===== src/rtl/uart_rx_core.sv =====
// 16x-oversampled UART receiver: 2-flop sync, majority vote at ticks 7/8/9, valid/ready byte output.
// Optional parity stage enabled by defining UART_RX_PARITY_EN.
module uart_rx_core #(
   parameter int DATA_BITS = 8,
   parameter int DIV_W     = 16
) (
   input  logic                 i_clk,
   input  logic                 i_reset,
   input  logic [DIV_W-1:0]     i_baud_div,
   input  logic                 i_uart_rx,
   output logic [DATA_BITS-1:0] o_data,
   output logic                 o_valid,
   input  logic                 i_ready,
   output logic                 o_frame_err,
   output logic                 o_overrun,
   input  logic                 i_clr_ovr,
   output logic                 o_busy
`ifdef UART_RX_PARITY_EN
  ,input  logic                 i_parity_odd,
   output logic                 o_parity_err
`endif
);

   localparam int BW = $clog2(DATA_BITS);
   localparam logic [BW-1:0] BIT_LAST = BW'(DATA_BITS - 1);

   typedef enum logic [2:0] {
      S_IDLE, S_START, S_DATA, S_PARITY, S_STOP, S_WAIT_HI
   } state_t;

   state_t                 r_state;
   logic                   r_sync1, r_sync2, r_rx_d;
   logic [DIV_W-1:0]       r_tick_cnt;
   logic [3:0]             r_samp;
   logic [BW-1:0]          r_bit;
   logic                   r_s7, r_s8;
   logic [DATA_BITS-1:0]   r_shift;
   logic                   r_dlv, r_dlv_ferr;
   logic                   w_fall, w_start, w_tick, w_maj;
   logic [3:0]             w_idx;
`ifdef UART_RX_PARITY_EN
   logic                   r_par, r_dlv_perr, w_perr;
`endif

   always_ff @(posedge i_clk or posedge i_reset) begin
      if (i_reset) begin
         r_sync1 <= 1'b1;
         r_sync2 <= 1'b1;
         r_rx_d  <= 1'b1;
      end else begin
         r_sync1 <= i_uart_rx;
         r_sync2 <= r_sync1;
         r_rx_d  <= r_sync2;
      end
   end

   assign w_fall  = r_rx_d & ~r_sync2;
   assign w_start = (r_state == S_IDLE) && w_fall;
   assign w_tick  = (r_tick_cnt == '0) && !w_start;
   assign w_idx   = r_samp + 4'd1;
   assign w_maj   = (r_s7 & r_s8) | (r_s7 & r_sync2) | (r_s8 & r_sync2);
`ifdef UART_RX_PARITY_EN
   assign w_perr  = ((^r_shift) ^ r_par) != i_parity_odd;
`endif

   // Reload on the start edge so every sample point is measured from the edge itself.
   always_ff @(posedge i_clk or posedge i_reset) begin
      if (i_reset)
         r_tick_cnt <= '0;
      else if (w_start || r_tick_cnt == '0)
         r_tick_cnt <= i_baud_div;
      else
         r_tick_cnt <= r_tick_cnt - 1'b1;
   end

   always_ff @(posedge i_clk or posedge i_reset) begin
      if (i_reset) begin
         r_state    <= S_IDLE;
         r_samp     <= '0;
         r_bit      <= '0;
         r_s7       <= 1'b1;
         r_s8       <= 1'b1;
         r_shift    <= '0;
         r_dlv      <= 1'b0;
         r_dlv_ferr <= 1'b0;
         o_busy     <= 1'b0;
`ifdef UART_RX_PARITY_EN
         r_par      <= 1'b0;
         r_dlv_perr <= 1'b0;
`endif
      end else begin
         r_dlv <= 1'b0;
         if (r_state != S_IDLE && w_tick) begin
            r_samp <= w_idx;
            if (w_idx == 4'd7) r_s7 <= r_sync2;
            if (w_idx == 4'd8) r_s8 <= r_sync2;
         end
         case (r_state)
            S_IDLE: begin
               if (w_fall) begin
                  r_state <= S_START;
                  r_samp  <= '0;
                  o_busy  <= 1'b1;
               end
            end
            S_START: begin
               if (w_tick && w_idx == 4'd9 && w_maj) begin
                  r_state <= S_IDLE;
                  o_busy  <= 1'b0;
               end else if (w_tick && w_idx == 4'd15) begin
                  r_state <= S_DATA;
                  r_bit   <= '0;
               end
            end
            S_DATA: begin
               if (w_tick && w_idx == 4'd9)
                  r_shift <= {w_maj, r_shift[DATA_BITS-1:1]};
               if (w_tick && w_idx == 4'd15) begin
                  if (r_bit == BIT_LAST)
`ifdef UART_RX_PARITY_EN
                     r_state <= S_PARITY;
`else
                     r_state <= S_STOP;
`endif
                  else
                     r_bit <= r_bit + 1'b1;
               end
            end
`ifdef UART_RX_PARITY_EN
            S_PARITY: begin
               if (w_tick && w_idx == 4'd9) r_par <= w_maj;
               if (w_tick && w_idx == 4'd15) r_state <= S_STOP;
            end
`endif
            S_STOP: begin
               // Leave mid-stop so the next start edge is never missed.
               if (w_tick && w_idx == 4'd9) begin
                  r_dlv      <= 1'b1;
                  r_dlv_ferr <= ~w_maj;
`ifdef UART_RX_PARITY_EN
                  r_dlv_perr <= w_perr;
`endif
                  if (w_maj) begin
                     r_state <= S_IDLE;
                     o_busy  <= 1'b0;
                  end else begin
                     r_state <= S_WAIT_HI;
                  end
               end
            end
            S_WAIT_HI: begin
               if (r_sync2) begin
                  r_state <= S_IDLE;
                  o_busy  <= 1'b0;
               end
            end
            default: begin
               r_state <= S_IDLE;
               o_busy  <= 1'b0;
            end
         endcase
      end
   end

   // A held byte is never overwritten; a new one arriving while held is dropped and flagged.
   always_ff @(posedge i_clk or posedge i_reset) begin
      if (i_reset) begin
         o_data       <= '0;
         o_valid      <= 1'b0;
         o_frame_err  <= 1'b0;
         o_overrun    <= 1'b0;
`ifdef UART_RX_PARITY_EN
         o_parity_err <= 1'b0;
`endif
      end else begin
         if (r_dlv && (!o_valid || i_ready)) begin
            o_data       <= r_shift;
            o_frame_err  <= r_dlv_ferr;
            o_valid      <= 1'b1;
`ifdef UART_RX_PARITY_EN
            o_parity_err <= r_dlv_perr;
`endif
         end else if (o_valid && i_ready) begin
            o_valid <= 1'b0;
         end
         o_overrun <= (o_overrun & ~i_clr_ovr) | (r_dlv & o_valid & ~i_ready);
      end
   end

endmodule


===== config.mk =====
export PLATFORM = asap7
export DESIGN_NAME = uart_rx_core
export DESIGN_NICKNAME = d
export VERILOG_FILES = /design/src/rtl/uart_rx_core.sv
export SDC_FILE = /design/constraint.sdc
export NUM_CORES = 1
export LEC_CHECK = 0
export BUFFER_PORTS_ARGS = -buffer_cell BUFx4_ASAP7_75t_R
export CORE_MARGIN = 2
export CORE_UTILIZATION = 55
export CORNER = TC
export CTS_CLUSTER_DIAMETER = 30
export CTS_CLUSTER_SIZE = 28
export DETAILED_ROUTE_END_ITERATION = 6
export GPL_ROUTABILITY_DRIVEN = 0
export PLACE_DENSITY = 0.75
export SLEW_MARGIN = 20
export SYNTH_ARGS = -nofsm -noshare
export SYNTH_HDL_FRONTEND = slang
export SYNTH_SLANG_ARGS = --single-unit

===== constraint.sdc =====
# times in ps, capacitances in fF
create_clock -name i_clk -period 400 [get_ports i_clk]
set_input_delay 60 -clock i_clk [delete_from_list [all_inputs] [get_ports i_clk]]
set_output_delay 60 -clock i_clk [all_outputs]
set_load 2 [all_outputs]

==> impl_metrics.py, run 1 <==
metrics = {
    "critical_path": {
        "timing.critical_path.from": "r_state[1]$_DFFE_PP0P_",
        "critPathArrivalTime_ps": 376,
        "reg2reg_slack_ps": 63,
        "critical_path_class": "reg -> reg",
        "worst_ep_required_time_ps": 440,
        "startpoint_type": "flip-flop",
        "rr_startpoint": "r_state[1]$_DFFE_PP0P_",
        "worst_reg2reg_path_endpoint": "r_bit[2]$_DFFE_PP0P_",
        "critical_path_peak_fanout": 8,
        "endpoint_kind": "flip-flop",
        "r2r.worst_path.cells": 6,
        "crit_end": "r_bit[2]$_DFFE_PP0P_",
    },
    "drt": {
        "routed_via_count": 2684,
        "finalWirelength_um": 684,
        "route.layer.m2.wl_um": 272,
        "post_drt_via_cell_ratio": 6.546,
        "routed-wl-m4_um": 56,
        "maxUsedRoutingLayer": "M5",
        "number_of_remaining_drc_errors": 0,
        "detailedRoute.firstIterationViolations": 98,
        "ant_nets": 0,
        "routedWlPerCell_um": 1.668,
        "m3_wirelength_um": 338,
        "drt-pass1-iter-count": 2,
    },
    "timing": {
        "finalSetupViolations": 0,
        "min_period_over_period_pct": 84.14,
        "final-max-slew-violation-count": 0,
        "final_period_minus_worst_setup_slack_ps": 336.6,
        "tightest_slew_ps": 140.0,
        "setup-tns-final_ps": 0,
        "slew-limit-headroom_pct": 56.24,
        "fmax_mhz": 2971,
        "clock_skew_ps": 9.467,
        "hold_violations": 0,
        "grt_setup_unrepaired": "no",
    },
    "die": {
        "dieWidth_um": 12.55,
        "die_h_um": 12.55,
        "floorplan.rows": 31,
        "initial_utilization_pct": 56.67,
        "boundaryPins": 33,
        "design.core.area_sq_um": 70.96,
        "die-area_sq_um": 157.5,
    },
    "finish": {
        "post_route_design_area_sq_um": 48.07,
        "layout-area-overhead-vs-synth_pct": 19.54,
        "fraction_of_final_layout_cells_sized_beyond_drive_strength_1_pct": 29.60,
        "instances_no_fill": 410,
        "nNetsFinal": 368,
        "number_of_filler_instances_in_the_final_layout": 380,
        "n_antenna_cell": 0,
    },
    "yosys": {
        "synth_warnings": 1,
        "synthTopCellsByArea": "DFFASRHQNx1_ASAP7_75t_R 50%, OA21x2_ASAP7_75t_R 5.8%, AO21x1_ASAP7_75t_R 4.8%",
        "syn_area_sq_um": 40.21,
        "postSynth.asyncResetShare_pct": 100.0,
        "syn_avg_cell_area_sq_um": 0.1559,
        "synth_largest_area_cell": "DFFASRHQNx1_ASAP7_75t_R",
        "synth_sequential_area_ratio_pct": 49.96,
        "postSynthCellCount": 258,
        "dominantRegCellSynth": "DFFASRHQNx1_ASAP7_75t_R",
        "netlist_cell_types": 33,
        "share_of_the_synthesized_area_in_the_top_cell_type_pct": 49.96,
        "synth_seq_cells": 53,
    },
    "clock_tree": {
        "cts.path.max_buffers": 2,
        "clk_root_buffer_cell": "BUFx2_ASAP7_75t_R",
        "cts.clk_slew.worst_paths_ps": 58,
        "clock_latency_ps": 63,
        "cts_made_buffers": 5,
        "cts_sinks": 53,
        "postCtsResizedCells": 0,
        "postCtsSetupRepairBufs": 0,
        "htreeDepth": 2,
        "clock_tree_from_tritoncts": "built",
        "postCtsHoldBufs": 2,
    },
    "power_and_ir_drop": {
        "worst_voltage_drop_across_the_vdd_grid_v": 0.003169,
        "post-layout-total-power_mw": 0.4925,
        "power.density_mw_per_mm2": 10250,
        "leakage_power_nw": 32.33,
    },
    "hold_path": {
        "min-delay-path-class": "in -> reg",
        "timing.hold.worst_path_depth": 2,
    },
    "global_routing": {
        "pin_count_of_the_biggest_net_entering_global_routing": 26,
        "grt_first_pass_wirelength_um": 1149,
        "groute.usage.overall_pct": 5.328,
        "grt_remaining_overflow": 0,
        "grt_pass1_vias": 2383,
    },
    "placement": {
        "placed_area_sq_um": 47.12,
        "io_buffer_count": 32,
        "dp_hpwl_um": 533,
        "dp.cells": 399,
    },
    "flow_run": {
        "cap_viol_max_count": 0,
    },
    "outcome": {
        "run_status": "finished, final reports clean",
    },
}
## cells in the mapped netlist (2+ instances only)
cell and number:
AND2x2_ASAP7_75t_R 11, AND3x1_ASAP7_75t_R 17, AND4x1_ASAP7_75t_R 6, AND4x2_ASAP7_75t_R 3, AND5x1_ASAP7_75t_R 5, AND5x2_ASAP7_75t_R 3, AO21x1_ASAP7_75t_R 22, AOI21x1_ASAP7_75t_R 12
AOI22x1_ASAP7_75t_R 2, BUFx2_ASAP7_75t_R 5, DFFASRHQNx1_ASAP7_75t_R 53, INVx1_ASAP7_75t_R 24, NAND2x1_ASAP7_75t_R 22, NAND3x1_ASAP7_75t_R 2, NOR2x1_ASAP7_75t_R 10, NOR3x1_ASAP7_75t_R 2
OA21x2_ASAP7_75t_R 23, OA22x2_ASAP7_75t_R 2, OAI21x1_ASAP7_75t_R 5, OR3x1_ASAP7_75t_R 9, XNOR2x2_ASAP7_75t_R 7, XOR2x2_ASAP7_75t_R 2
## layout make-up
| class | instances | area, sq um | share of cell area, % |
|---|---|---|---|
| Sequential cell | 53 | 20.09 | 41.80 |
| Multi-Input combinational cell | 172 | 18.34 | 38.16 |
| Timing Repair Buffer | 37 | 3.660 | 7.613 |
| Tie cell | 53 | 2.318 | 4.823 |
| Tap cell | 62 | 1.808 | 3.761 |
| Inverter | 25 | 1.123 | 2.335 |
| Clock buffer | 5 | 0.3645 | 0.7583 |
| Clock inverter | 3 | 0.3645 | 0.7583 |
## per-stage QoR
step	worst slack [ps]	utilization, %	hold slack (ps)
6_report	63.42	67.74	13.72
5_1_grt	55.47	67.74	10.75
4_1_cts	69.18	67.64	2.633
3_5_place_dp	75.79	66.41	47.81
3_3_place_gp	81.44	66.41	46.85
2_1_floorplan	91.53	-	46.63
## worst min-delay path by stage
stage,startpoint,endpoint
floorplan,r_sync1$_DFF_PP1_,r_sync2$_DFF_PP1_
global placement,r_sync1$_DFF_PP1_,r_sync2$_DFF_PP1_
detailed placement,r_sync1$_DFF_PP1_,r_sync2$_DFF_PP1_
global route,i_uart_rx,r_sync1$_DFF_PP1_
finish,i_uart_rx,r_sync1$_DFF_PP1_
CTS,i_ready,o_valid$_DFFE_PP0P_
## cells in the final DEF (no fill, tap or decap), types with 3 or more instances in the layout
cell type                 n
DFFASRHQNx1_ASAP7_75t_R  53
TIEHIx1_ASAP7_75t_R      53
BUFx4_ASAP7_75t_R        32
INVx1_ASAP7_75t_R        23
OA21x2_ASAP7_75t_R       23
NAND2x1_ASAP7_75t_R      22
AO21x1_ASAP7_75t_R       22
AND3x1_ASAP7_75t_R       17
AOI21x1_ASAP7_75t_R      12
AND2x2_ASAP7_75t_R       11
NOR2x1_ASAP7_75t_R       10
OR3x1_ASAP7_75t_R         9
BUFx2_ASAP7_75t_R         8
XNOR2x2_ASAP7_75t_R       7
AND4x1_ASAP7_75t_R        6
OAI21x1_ASAP7_75t_R       5
AND5x1_ASAP7_75t_R        5
AND5x2_ASAP7_75t_R        3
AND4x2_ASAP7_75t_R        3
## kinds of logic after synthesis
logic type / Yosys count / share of synthesized area [%]
flops: 53 / 49.96
fa+ha+maj: 1 / 0.3263
xor+xnor: 9 / 3.590
buf+inv: 32 / 4.315
simple gates: 93 / 23.39
other cells: 1 / 0.1088
compound gates: 69 / 18.31
## layer usage
| metal | global-route usage [%] | vias up |
|---|---|---|
| M1 | - | 1016 |
| M2 | 12.28 | 1504 |
| M3 | 10.55 | 140 |
| M4 | 1.725 | 24 |
| M5 | 1.339 | 0 |
| M6 | 0 | 0 |
| M7 | 0 | - |
## where the power goes
group          switching (mW)  total, mW  internal (mW)
logic                  0.0879      0.203          0.115
clock network          0.0574     0.0765         0.0191
registers              0.0467      0.213          0.166
## flip-flops by register name (all words and copies together), names as in the netlist, 3 cells and up
| signal | cells |
|---|---|
| r_tick_cnt | 16 |
| o_data | 8 |
| r_shift | 8 |
| r_samp | 4 |
| r_bit | 3 |
| r_state | 3 |
## critical path: stages, from the launching register on
cell and delay, ps:
DFFASRHQNx1_ASAP7_75t_R 100, NAND3x1_ASAP7_75t_R 46, OR3x1_ASAP7_75t_R 46, AND3x1_ASAP7_75t_R 41, NAND3x1_ASAP7_75t_R 24, OR3x1_ASAP7_75t_R 37, AOI22x1_ASAP7_75t_R 15
Note: power is estimated with default switching activity, not from simulation.
==> run 2, diff against run 1 <==
Settings changed: ABC_AREA set to 1, CORE_UTILIZATION 55 to 53.
Clock period 400 ps to 305 ps, I/O delays scaled along.
==> run 2 against run 1 <==
Critical path depth is 3 higher. Maximum frequency is 14% higher. Core utilization is 0.22 points lower. Critical endpoint is now r_state[2]$_DFFE_PP0P_. Largest power group is now combinational cells.
==> impl_metrics.py, run 2 <==
metrics = {
    "power_and_ir_drop": {
        "netSwitchingPower_mw": 0.2739,
        "power.density_mw_per_mm2": 13140,
        "leakage_power_nw": 36.97,
        "worst_voltage_drop_across_the_vdd_grid_v": 0.004400,
        "power_switching_share_pct": 40.59,
        "power.share.combinational_pct": 47.5,
        "p_clk_share_pct": 14.2,
        "cell_internal_pwr_mw": 0.4009,
        "power_frac_seq_pct": 38.3,
    },
    "critical_path": {
        "cpPeakStageDelay_ps": 80,
        "worst_reg2reg_path_endpoint": "r_state[2]$_DFFE_PP0P_",
        "timing.critical_path.from": "r_tick_cnt[0]$_DFF_PP0_",
        "reg2reg_slack_ps": 9,
        "critical_path.cell_chain": "NAND2x2, NOR2x2, NAND2x2, NOR3x1, AOI21x1, INVx1, NAND2x1, OAI21x1, OAI21x1",
        "critPathBufInv": 1,
        "critical_path_peak_fanout": 5,
        "r2r.worst_path.cells": 9,
        "startpoint_type": "flip-flop",
        "timing.critical_path.max_delay_family": "simple AND/OR/NAND/NOR gates",
        "critPathArrivalTime_ps": 338,
        "critical_path_class": "reg -> reg",
        "critical_path.slowest_cell": "DFFASRHQNx1_ASAP7_75t_R",
        "rr_startpoint": "r_tick_cnt[0]$_DFF_PP0_",
        "worst_ep_required_time_ps": 347,
        "endpoint_kind": "flip-flop",
    },
    "finish": {
        "fraction_of_final_layout_cells_sized_beyond_drive_strength_1_pct": 28.75,
        "nNetsFinal": 420,
        "number_of_filler_instances_in_the_final_layout": 400,
        "post_route_design_area_sq_um": 51.35,
        "reg_top3": "r_tick_cnt (16), o_data (8), r_shift (8)",
        "final-seq-area_sq_um": 20.09,
        "instances_no_fill": 464,
        "layout-area-overhead-vs-synth_pct": 22.68,
        "multi_input_comb_area_sq_um": 18.78,
        "largest_register_ffs": 16,
        "most-common-layout-cells": "53 x DFFASRHQNx1_ASAP7_75t_R, 53 x TIEHIx1_ASAP7_75t_R, 45 x INVx1_ASAP7_75t_R",
        "n_antenna_cell": 0,
        "largest-register": "r_tick_cnt",
    },
    "yosys": {
        "synth_sequential_area_ratio_pct": 48.00,
        "netlist_cell_types": 31,
        "postSynth.asyncResetShare_pct": 100.0,
        "yosysMostFrequentCell": "DFFASRHQNx1_ASAP7_75t_R",
        "syn_avg_cell_area_sq_um": 0.1443,
        "postSynthCellCount": 290,
        "share_of_the_synthesized_area_in_the_top_cell_type_pct": 48.00,
        "synth_warnings": 1,
        "syn_area_sq_um": 41.86,
        "synth_common_cells": "53 x DFFASRHQNx1_ASAP7_75t_R, 46 x INVx1_ASAP7_75t_R, 32 x AO21x1_ASAP7_75t_R, 30 x NOR2x1_ASAP7_75t_R, 25 x NAND2x1_ASAP7_75t_R",
        "synth_largest_area_cell": "DFFASRHQNx1_ASAP7_75t_R",
        "dominantRegCellSynth": "DFFASRHQNx1_ASAP7_75t_R",
        "synth_seq_cells": 53,
        "synthTopCellsByArea": "DFFASRHQNx1_ASAP7_75t_R 48%, AO21x1_ASAP7_75t_R 6.7%, NOR2x1_ASAP7_75t_R 6.3%",
    },
    "die": {
        "floorplan.rows": 32,
        "initial_utilization_pct": 55.04,
        "die_h_um": 12.89,
        "die-area_sq_um": 166.1,
        "dieWidth_um": 12.89,
        "boundaryPins": 33,
        "design.core.area_sq_um": 76.05,
    },
    "drt": {
        "finalWirelength_um": 658,
        "ant_nets": 0,
        "detailedRoute.firstIterationViolations": 31,
        "number_of_remaining_drc_errors": 0,
        "route.layer.m2.wl_um": 258,
        "routed_via_count": 2643,
        "routed-wl-m4_um": 59,
        "routedWlPerCell_um": 1.418,
        "maxUsedRoutingLayer": "M5",
        "drt-pass1-iter-count": 2,
        "m3_wirelength_um": 315,
        "post_drt_via_cell_ratio": 5.696,
    },
    "global_routing": {
        "grt_remaining_overflow": 0,
        "groute.usage.overall_pct": 4.974,
        "pin_count_of_the_biggest_net_entering_global_routing": 31,
        "grt_first_pass_wirelength_um": 1102,
        "grt_pass1_vias": 2456,
    },
    "clock_tree": {
        "cts.clk_slew.worst_paths_ps": 49,
        "cts_sinks": 53,
        "clk_root_buffer_cell": "BUFx2_ASAP7_75t_R",
        "cts_made_buffers": 5,
        "htreeDepth": 2,
        "cts.path.max_buffers": 2,
        "clock_latency_ps": 61,
        "clock_tree_from_tritoncts": "built",
    },
    "placement": {
        "dp_hpwl_um": 517.4,
        "placed_area_sq_um": 49.63,
        "dp.cells": 445,
        "io_buffer_count": 32,
        "place_ws_ps": 10.65,
    },
    "timing": {
        "hold_violations": 0,
        "min_period_over_period_pct": 96.99,
        "slew-limit-headroom_pct": 52.29,
        "fmax_mhz": 3380,
        "final_period_minus_worst_setup_slack_ps": 295.8,
        "tightest_slew_ps": 152.7,
        "setup-tns-final_ps": 0,
        "final-max-slew-violation-count": 0,
        "clock_skew_ps": 8.114,
        "finalSetupViolations": 0,
        "postLayoutSetupSlackWorst_ps": 9.172,
        "grt_setup_unrepaired": "yes",
    },
    "outcome": {
        "run_status": "finished, final reports clean",
    },
    "hold_path": {
        "min-delay-path-class": "in -> reg",
        "holdCritStartpoint": "i_baud_div[3]",
        "min_to": "r_tick_cnt[3]$_DFF_PP0_",
        "timing.hold.worst_path_depth": 2,
    },
    "flow_run": {
        "cap_viol_max_count": 0,
    },
}
[run 2: changes by cell type after synthesis, moves of 4 or more]
cell,before,now
AND3x1_ASAP7_75t_R,17,10
AND4x1_ASAP7_75t_R,6,1
AND5x1_ASAP7_75t_R,5,0
AO21x1_ASAP7_75t_R,22,32
AO21x2_ASAP7_75t_R,0,4
INVx1_ASAP7_75t_R,24,46
NAND2x2_ASAP7_75t_R,0,4
NOR2x1_ASAP7_75t_R,10,30
NOR2x2_ASAP7_75t_R,0,4
OA21x2_ASAP7_75t_R,23,10
OAI21x1_ASAP7_75t_R,5,10
OR3x1_ASAP7_75t_R,9,3
XNOR2x2_ASAP7_75t_R,7,3
[run 2: power by group through the flow]
stage               Clock, mW  Sequential [mW]  Combinational, mW
global placement            0            0.264              0.311
detailed placement          0            0.265              0.315
floorplan                   0            0.266              0.260
CTS                    0.0975            0.259              0.316
global route            0.104            0.262              0.336
finish                 0.0956            0.258              0.321
[run 2: area by class of cell]
| class | count | share of cell area [%] |
|---|---|---|
| clock buffer | 5 | 0.7098 |
| clock inverter | 3 | 0.9938 |
| inverter | 48 | 4.174 |
| multi-input combinational | 182 | 36.57 |
| sequential | 53 | 39.13 |
| tap | 64 | 3.634 |
| tie | 53 | 4.514 |
| timing repair buffer | 56 | 10.28 |
[run 2: worst reg2reg max path: cells and delay by family, from the launching register on]
| kind | cells | stage delay, ps |
|---|---|---|
| flops | 1 | 80 |
| simple gates | 5 | 130 |
| buf+inv | 1 | 17 |
| compound gates | 3 | 51 |
[run 2: what timing repair did]
item | 4_1_cts | 5_1_grt
setup buffers | 0 | 1
endpoints found under the hold margin | 2 | 7
gates resized for setup | 0 | 1
setup endpoints to repair | 0 | 13
hold buffers | 3 | 7
[run 2: through the flow]
step	hold slack [ps]	utilization, %	total power [mW]
after floorplan	35.37	-	0.5263
after global routing	1.027	67.52	0.7015
after CTS	0.1040	66.70	0.6724
after global placement	47.40	65.26	0.5757
final	5.400	67.52	0.6748
after detailed placement	48.00	65.26	0.5800
[run 2: how the worst max path moves through the flow]
stage                                  end  slack [ps]  cells past startpoint
floorplan           r_shift[7]$_DFFE_PP0P_           4                      9
CTS                 r_shift[0]$_DFFE_PP0P_           3                      7
global placement    r_shift[1]$_DFFE_PP0P_          15                      8
global route          r_bit[1]$_DFFE_PP0P_        -0.5                      8
detailed placement  r_shift[1]$_DFFE_PP0P_          11                      8
finish              r_state[2]$_DFFE_PP0P_           9                      9
[run 2: cells by family (layout without fill, tap and decap cells)]
group | count (synthesis) | count (layout) | synth area share (%)
XOR/XNOR | 7 | 7 | 2.682
adder cells (fa/ha/maj) | 1 | 1 | 0.3135
AND/OR/NAND/NOR | 104 | 104 | 24.94
other | 1 | 53 | 0.1045
buffers and inverters | 54 | 112 | 7.106
AO/OA/AOI/OAI | 70 | 70 | 16.86
flip-flops | 53 | 53 | 48.00
[run 2: routing by layer]
metal	vias to the layer above	global-route usage, %
M7	-	0
M4	24	1.611
M6	0	0
M1	1083	-
M3	126	9.932
M5	0	1.675
M2	1410	11.02
==> run 3, diff against run 2 <==
Settings changed: CTS_BUF_LIST set to BUFx8_ASAP7_75t_R BUFx16f_ASAP7_75t_R, SETUP_SLACK_MARGIN set to 20.0.
==> run 3 against run 2 <==
Combinational power rose by 5%. Sequential power is essentially flat. Routed wire length is 0.76% higher. Flip-flop and latch count unchanged. Die area did not move. Clock skew fell by 5.0 ps. Via count up 1.9%. Setup slack improved by 8.4 ps. Critical path type unchanged.
==> impl_metrics.py, run 3 (synthesized netlist as in run 2, its figures left out) <==
metrics = {
    "outcome": {
        "run_status": "finished, final reports clean",
    },
    "finish": {
        "fraction_of_final_layout_cells_sized_beyond_drive_strength_1_pct": 28.79,
        "n_antenna_cell": 0,
        "number_of_filler_instances_in_the_final_layout": 418,
        "layout-area-overhead-vs-synth_pct": 23.93,
        "nNetsFinal": 416,
        "largest_register_ffs": 16,
        "largest-register": "r_tick_cnt",
        "most-common-layout-cells": "53 x DFFASRHQNx1_ASAP7_75t_R, 53 x TIEHIx1_ASAP7_75t_R, 46 x INVx1_ASAP7_75t_R",
        "reg_top3": "r_tick_cnt (16), o_data (8), r_shift (8)",
    },
    "critical_path": {
        "worst_ep_required_time_ps": 337,
        "critPathMostFrequentCell": "NAND3x2_ASAP7_75t_R",
        "cpPeakStageDelay_ps": 74,
        "critical_path.slowest_cell": "DFFASRHQNx1_ASAP7_75t_R",
        "critical_path_peak_fanout": 16,
        "critPathArrivalTime_ps": 320,
        "critical_path.cell_chain": "NAND3x2, NOR2x2, INVx3, NAND3x2, OR2x4, NAND2x1, OA21x2",
        "endpoint_kind": "flip-flop",
        "critical_path_class": "reg -> reg",
        "startpoint_type": "flip-flop",
        "critPathBufInv": 1,
        "r2r.worst_path.cells": 7,
        "critical_path_depth": 7,
        "timing.critical_path.max_delay_family": "simple AND/OR/NAND/NOR gates",
    },
    "clock_tree": {
        "clock_latency_ps": 49,
        "cts.path.max_buffers": 2,
        "cts_sinks": 53,
        "cts.clk_slew.worst_paths_ps": 18,
        "clk_root_buffer_cell": "BUFx8_ASAP7_75t_R",
        "htreeDepth": 2,
        "clock_tree_from_tritoncts": "built",
        "cts_made_buffers": 5,
    },
    "timing": {
        "clock_skew_ps": 3.080,
        "tightest_slew_ps": 147.0,
        "slew-limit-headroom_pct": 54.06,
        "final-max-slew-violation-count": 0,
        "hold_violations": 0,
        "setup-tns-final_ps": 0,
        "fmax_mhz": 3479,
        "min_period_over_period_pct": 94.23,
        "final_period_minus_worst_setup_slack_ps": 287.4,
        "postLayoutSetupSlackWorst_ps": 17.60,
        "grt_setup_unrepaired": "yes",
        "finalSetupViolations": 0,
    },
    "drt": {
        "routed-wl-m4_um": 38,
        "ant_nets": 0,
        "routedWlPerCell_um": 1.441,
        "detailedRoute.firstIterationViolations": 75,
        "route.layer.m2.wl_um": 261,
        "number_of_remaining_drc_errors": 0,
        "post_drt_via_cell_ratio": 5.857,
        "m3_wirelength_um": 330,
        "drt-pass1-iter-count": 3,
        "finalWirelength_um": 663,
        "routed_via_count": 2694,
    },
    "placement": {
        "io_buffer_count": 32,
        "dp_hpwl_um": 520.6,
        "place_ws_ps": 10.91,
    },
    "die": {
        "floorplan.rows": 32,
        "initial_utilization_pct": 55.04,
        "die-area_sq_um": 166.1,
        "dieWidth_um": 12.89,
        "boundaryPins": 33,
        "die_h_um": 12.89,
        "design.core.area_sq_um": 76.05,
    },
    "hold_path": {
        "timing.hold.worst_path_depth": 2,
        "min-delay-path-class": "in -> reg",
    },
    "power_and_ir_drop": {
        "worst_voltage_drop_across_the_vdd_grid_v": 0.003804,
        "power_switching_share_pct": 37.28,
        "leakage_power_nw": 38.57,
        "power.density_mw_per_mm2": 14040,
        "power.share.combinational_pct": 46.4,
        "power_frac_seq_pct": 35.1,
        "netSwitchingPower_mw": 0.2716,
        "cell_internal_pwr_mw": 0.4569,
        "p_clk_share_pct": 18.4,
    },
    "global_routing": {
        "grt_first_pass_wirelength_um": 1132,
        "grt_remaining_overflow": 0,
        "grt_pass1_vias": 2669,
        "groute.usage.overall_pct": 5.098,
        "pin_count_of_the_biggest_net_entering_global_routing": 34,
    },
    "flow_run": {
        "cap_viol_max_count": 0,
    },
}
## run 3: cell type report
cell class / count / area, sq um / area share, %
Clock inverter: 2 / 0.1166 / 0.2248
Timing Repair Buffer: 52 / 5.176 / 9.978
Tap cell: 64 / 1.866 / 3.598
Sequential cell: 53 / 20.09 / 38.73
Multi-Input combinational cell: 182 / 19.09 / 36.79
Inverter: 48 / 2.172 / 4.188
Clock buffer: 6 / 1.050 / 2.024
Tie cell: 53 / 2.318 / 4.469
## run 3: through the flow
| stage | util (%) | total power, mW | cell area [sq um] | std cells | hold WS [ps] |
|---|---|---|---|---|---|
| finish | 68.21 | 0.7285 | 51.88 | 460 | 20.19 |
| global route | 68.21 | 0.7552 | 51.88 | 460 | 17.39 |
| CTS | 67.48 | 0.7234 | 51.32 | 455 | 2.758 |
| detailed placement | 65.43 | 0.5840 | 49.76 | 445 | 48.37 |
| global placement | 65.43 | 0.5793 | 49.76 | 445 | 47.10 |
| floorplan | - | 0.5264 | 44.26 | 342 | 35.37 |
## run 3: path summary, 6_finish.rpt
path,start,end,slack (ps)
min in group asynchronous,i_reset,r_tick_cnt[7]$_DFF_PP0_,22
min,i_uart_rx,r_sync1$_DFF_PP1_,20
max reg2reg,r_state[0]$_DFFE_PP0P_,r_shift[2]$_DFFE_PP0P_,18
max,r_state[0]$_DFFE_PP0P_,r_shift[2]$_DFFE_PP0P_,18
min reg2reg,r_sync1$_DFF_PP1_,r_sync2$_DFF_PP1_,48
max in group asynchronous,i_reset,r_samp[2]$_DFF_PP0_,202
## run 3: power groups by stage
stage,combinational [mW],sequential [mW],clock [mW]
6_report,0.338,0.256,0.134
5_1_grt,0.355,0.258,0.141
4_1_cts,0.330,0.257,0.136
3_3_place_gp,0.319,0.261,0
2_1_floorplan,0.260,0.266,0
3_5_place_dp,0.322,0.262,0
## run 3: timing repair
item | 4_1_cts | 5_1_grt
hold buffers | 0 | 1
setup buffers | 2 | 4
gates cloned | 0 | 0
endpoints found under the setup margin | 11 | 30
resized for setup | 3 | 4
pin swaps | 4 | 12
hold endpoints to repair | 0 | 1
## run 3: per-layer routing
layer / up-vias / global-route usage (%) / share of wire, %
M7: - / 0 / 0
M6: 0 / 0 / 0
M5: 0 / 2.118 / 4.8
M4: 27 / 1.418 / 5.7
M3: 104 / 10.57 / 50
M2: 1489 / 10.67 / 39
M1: 1074 / - / -
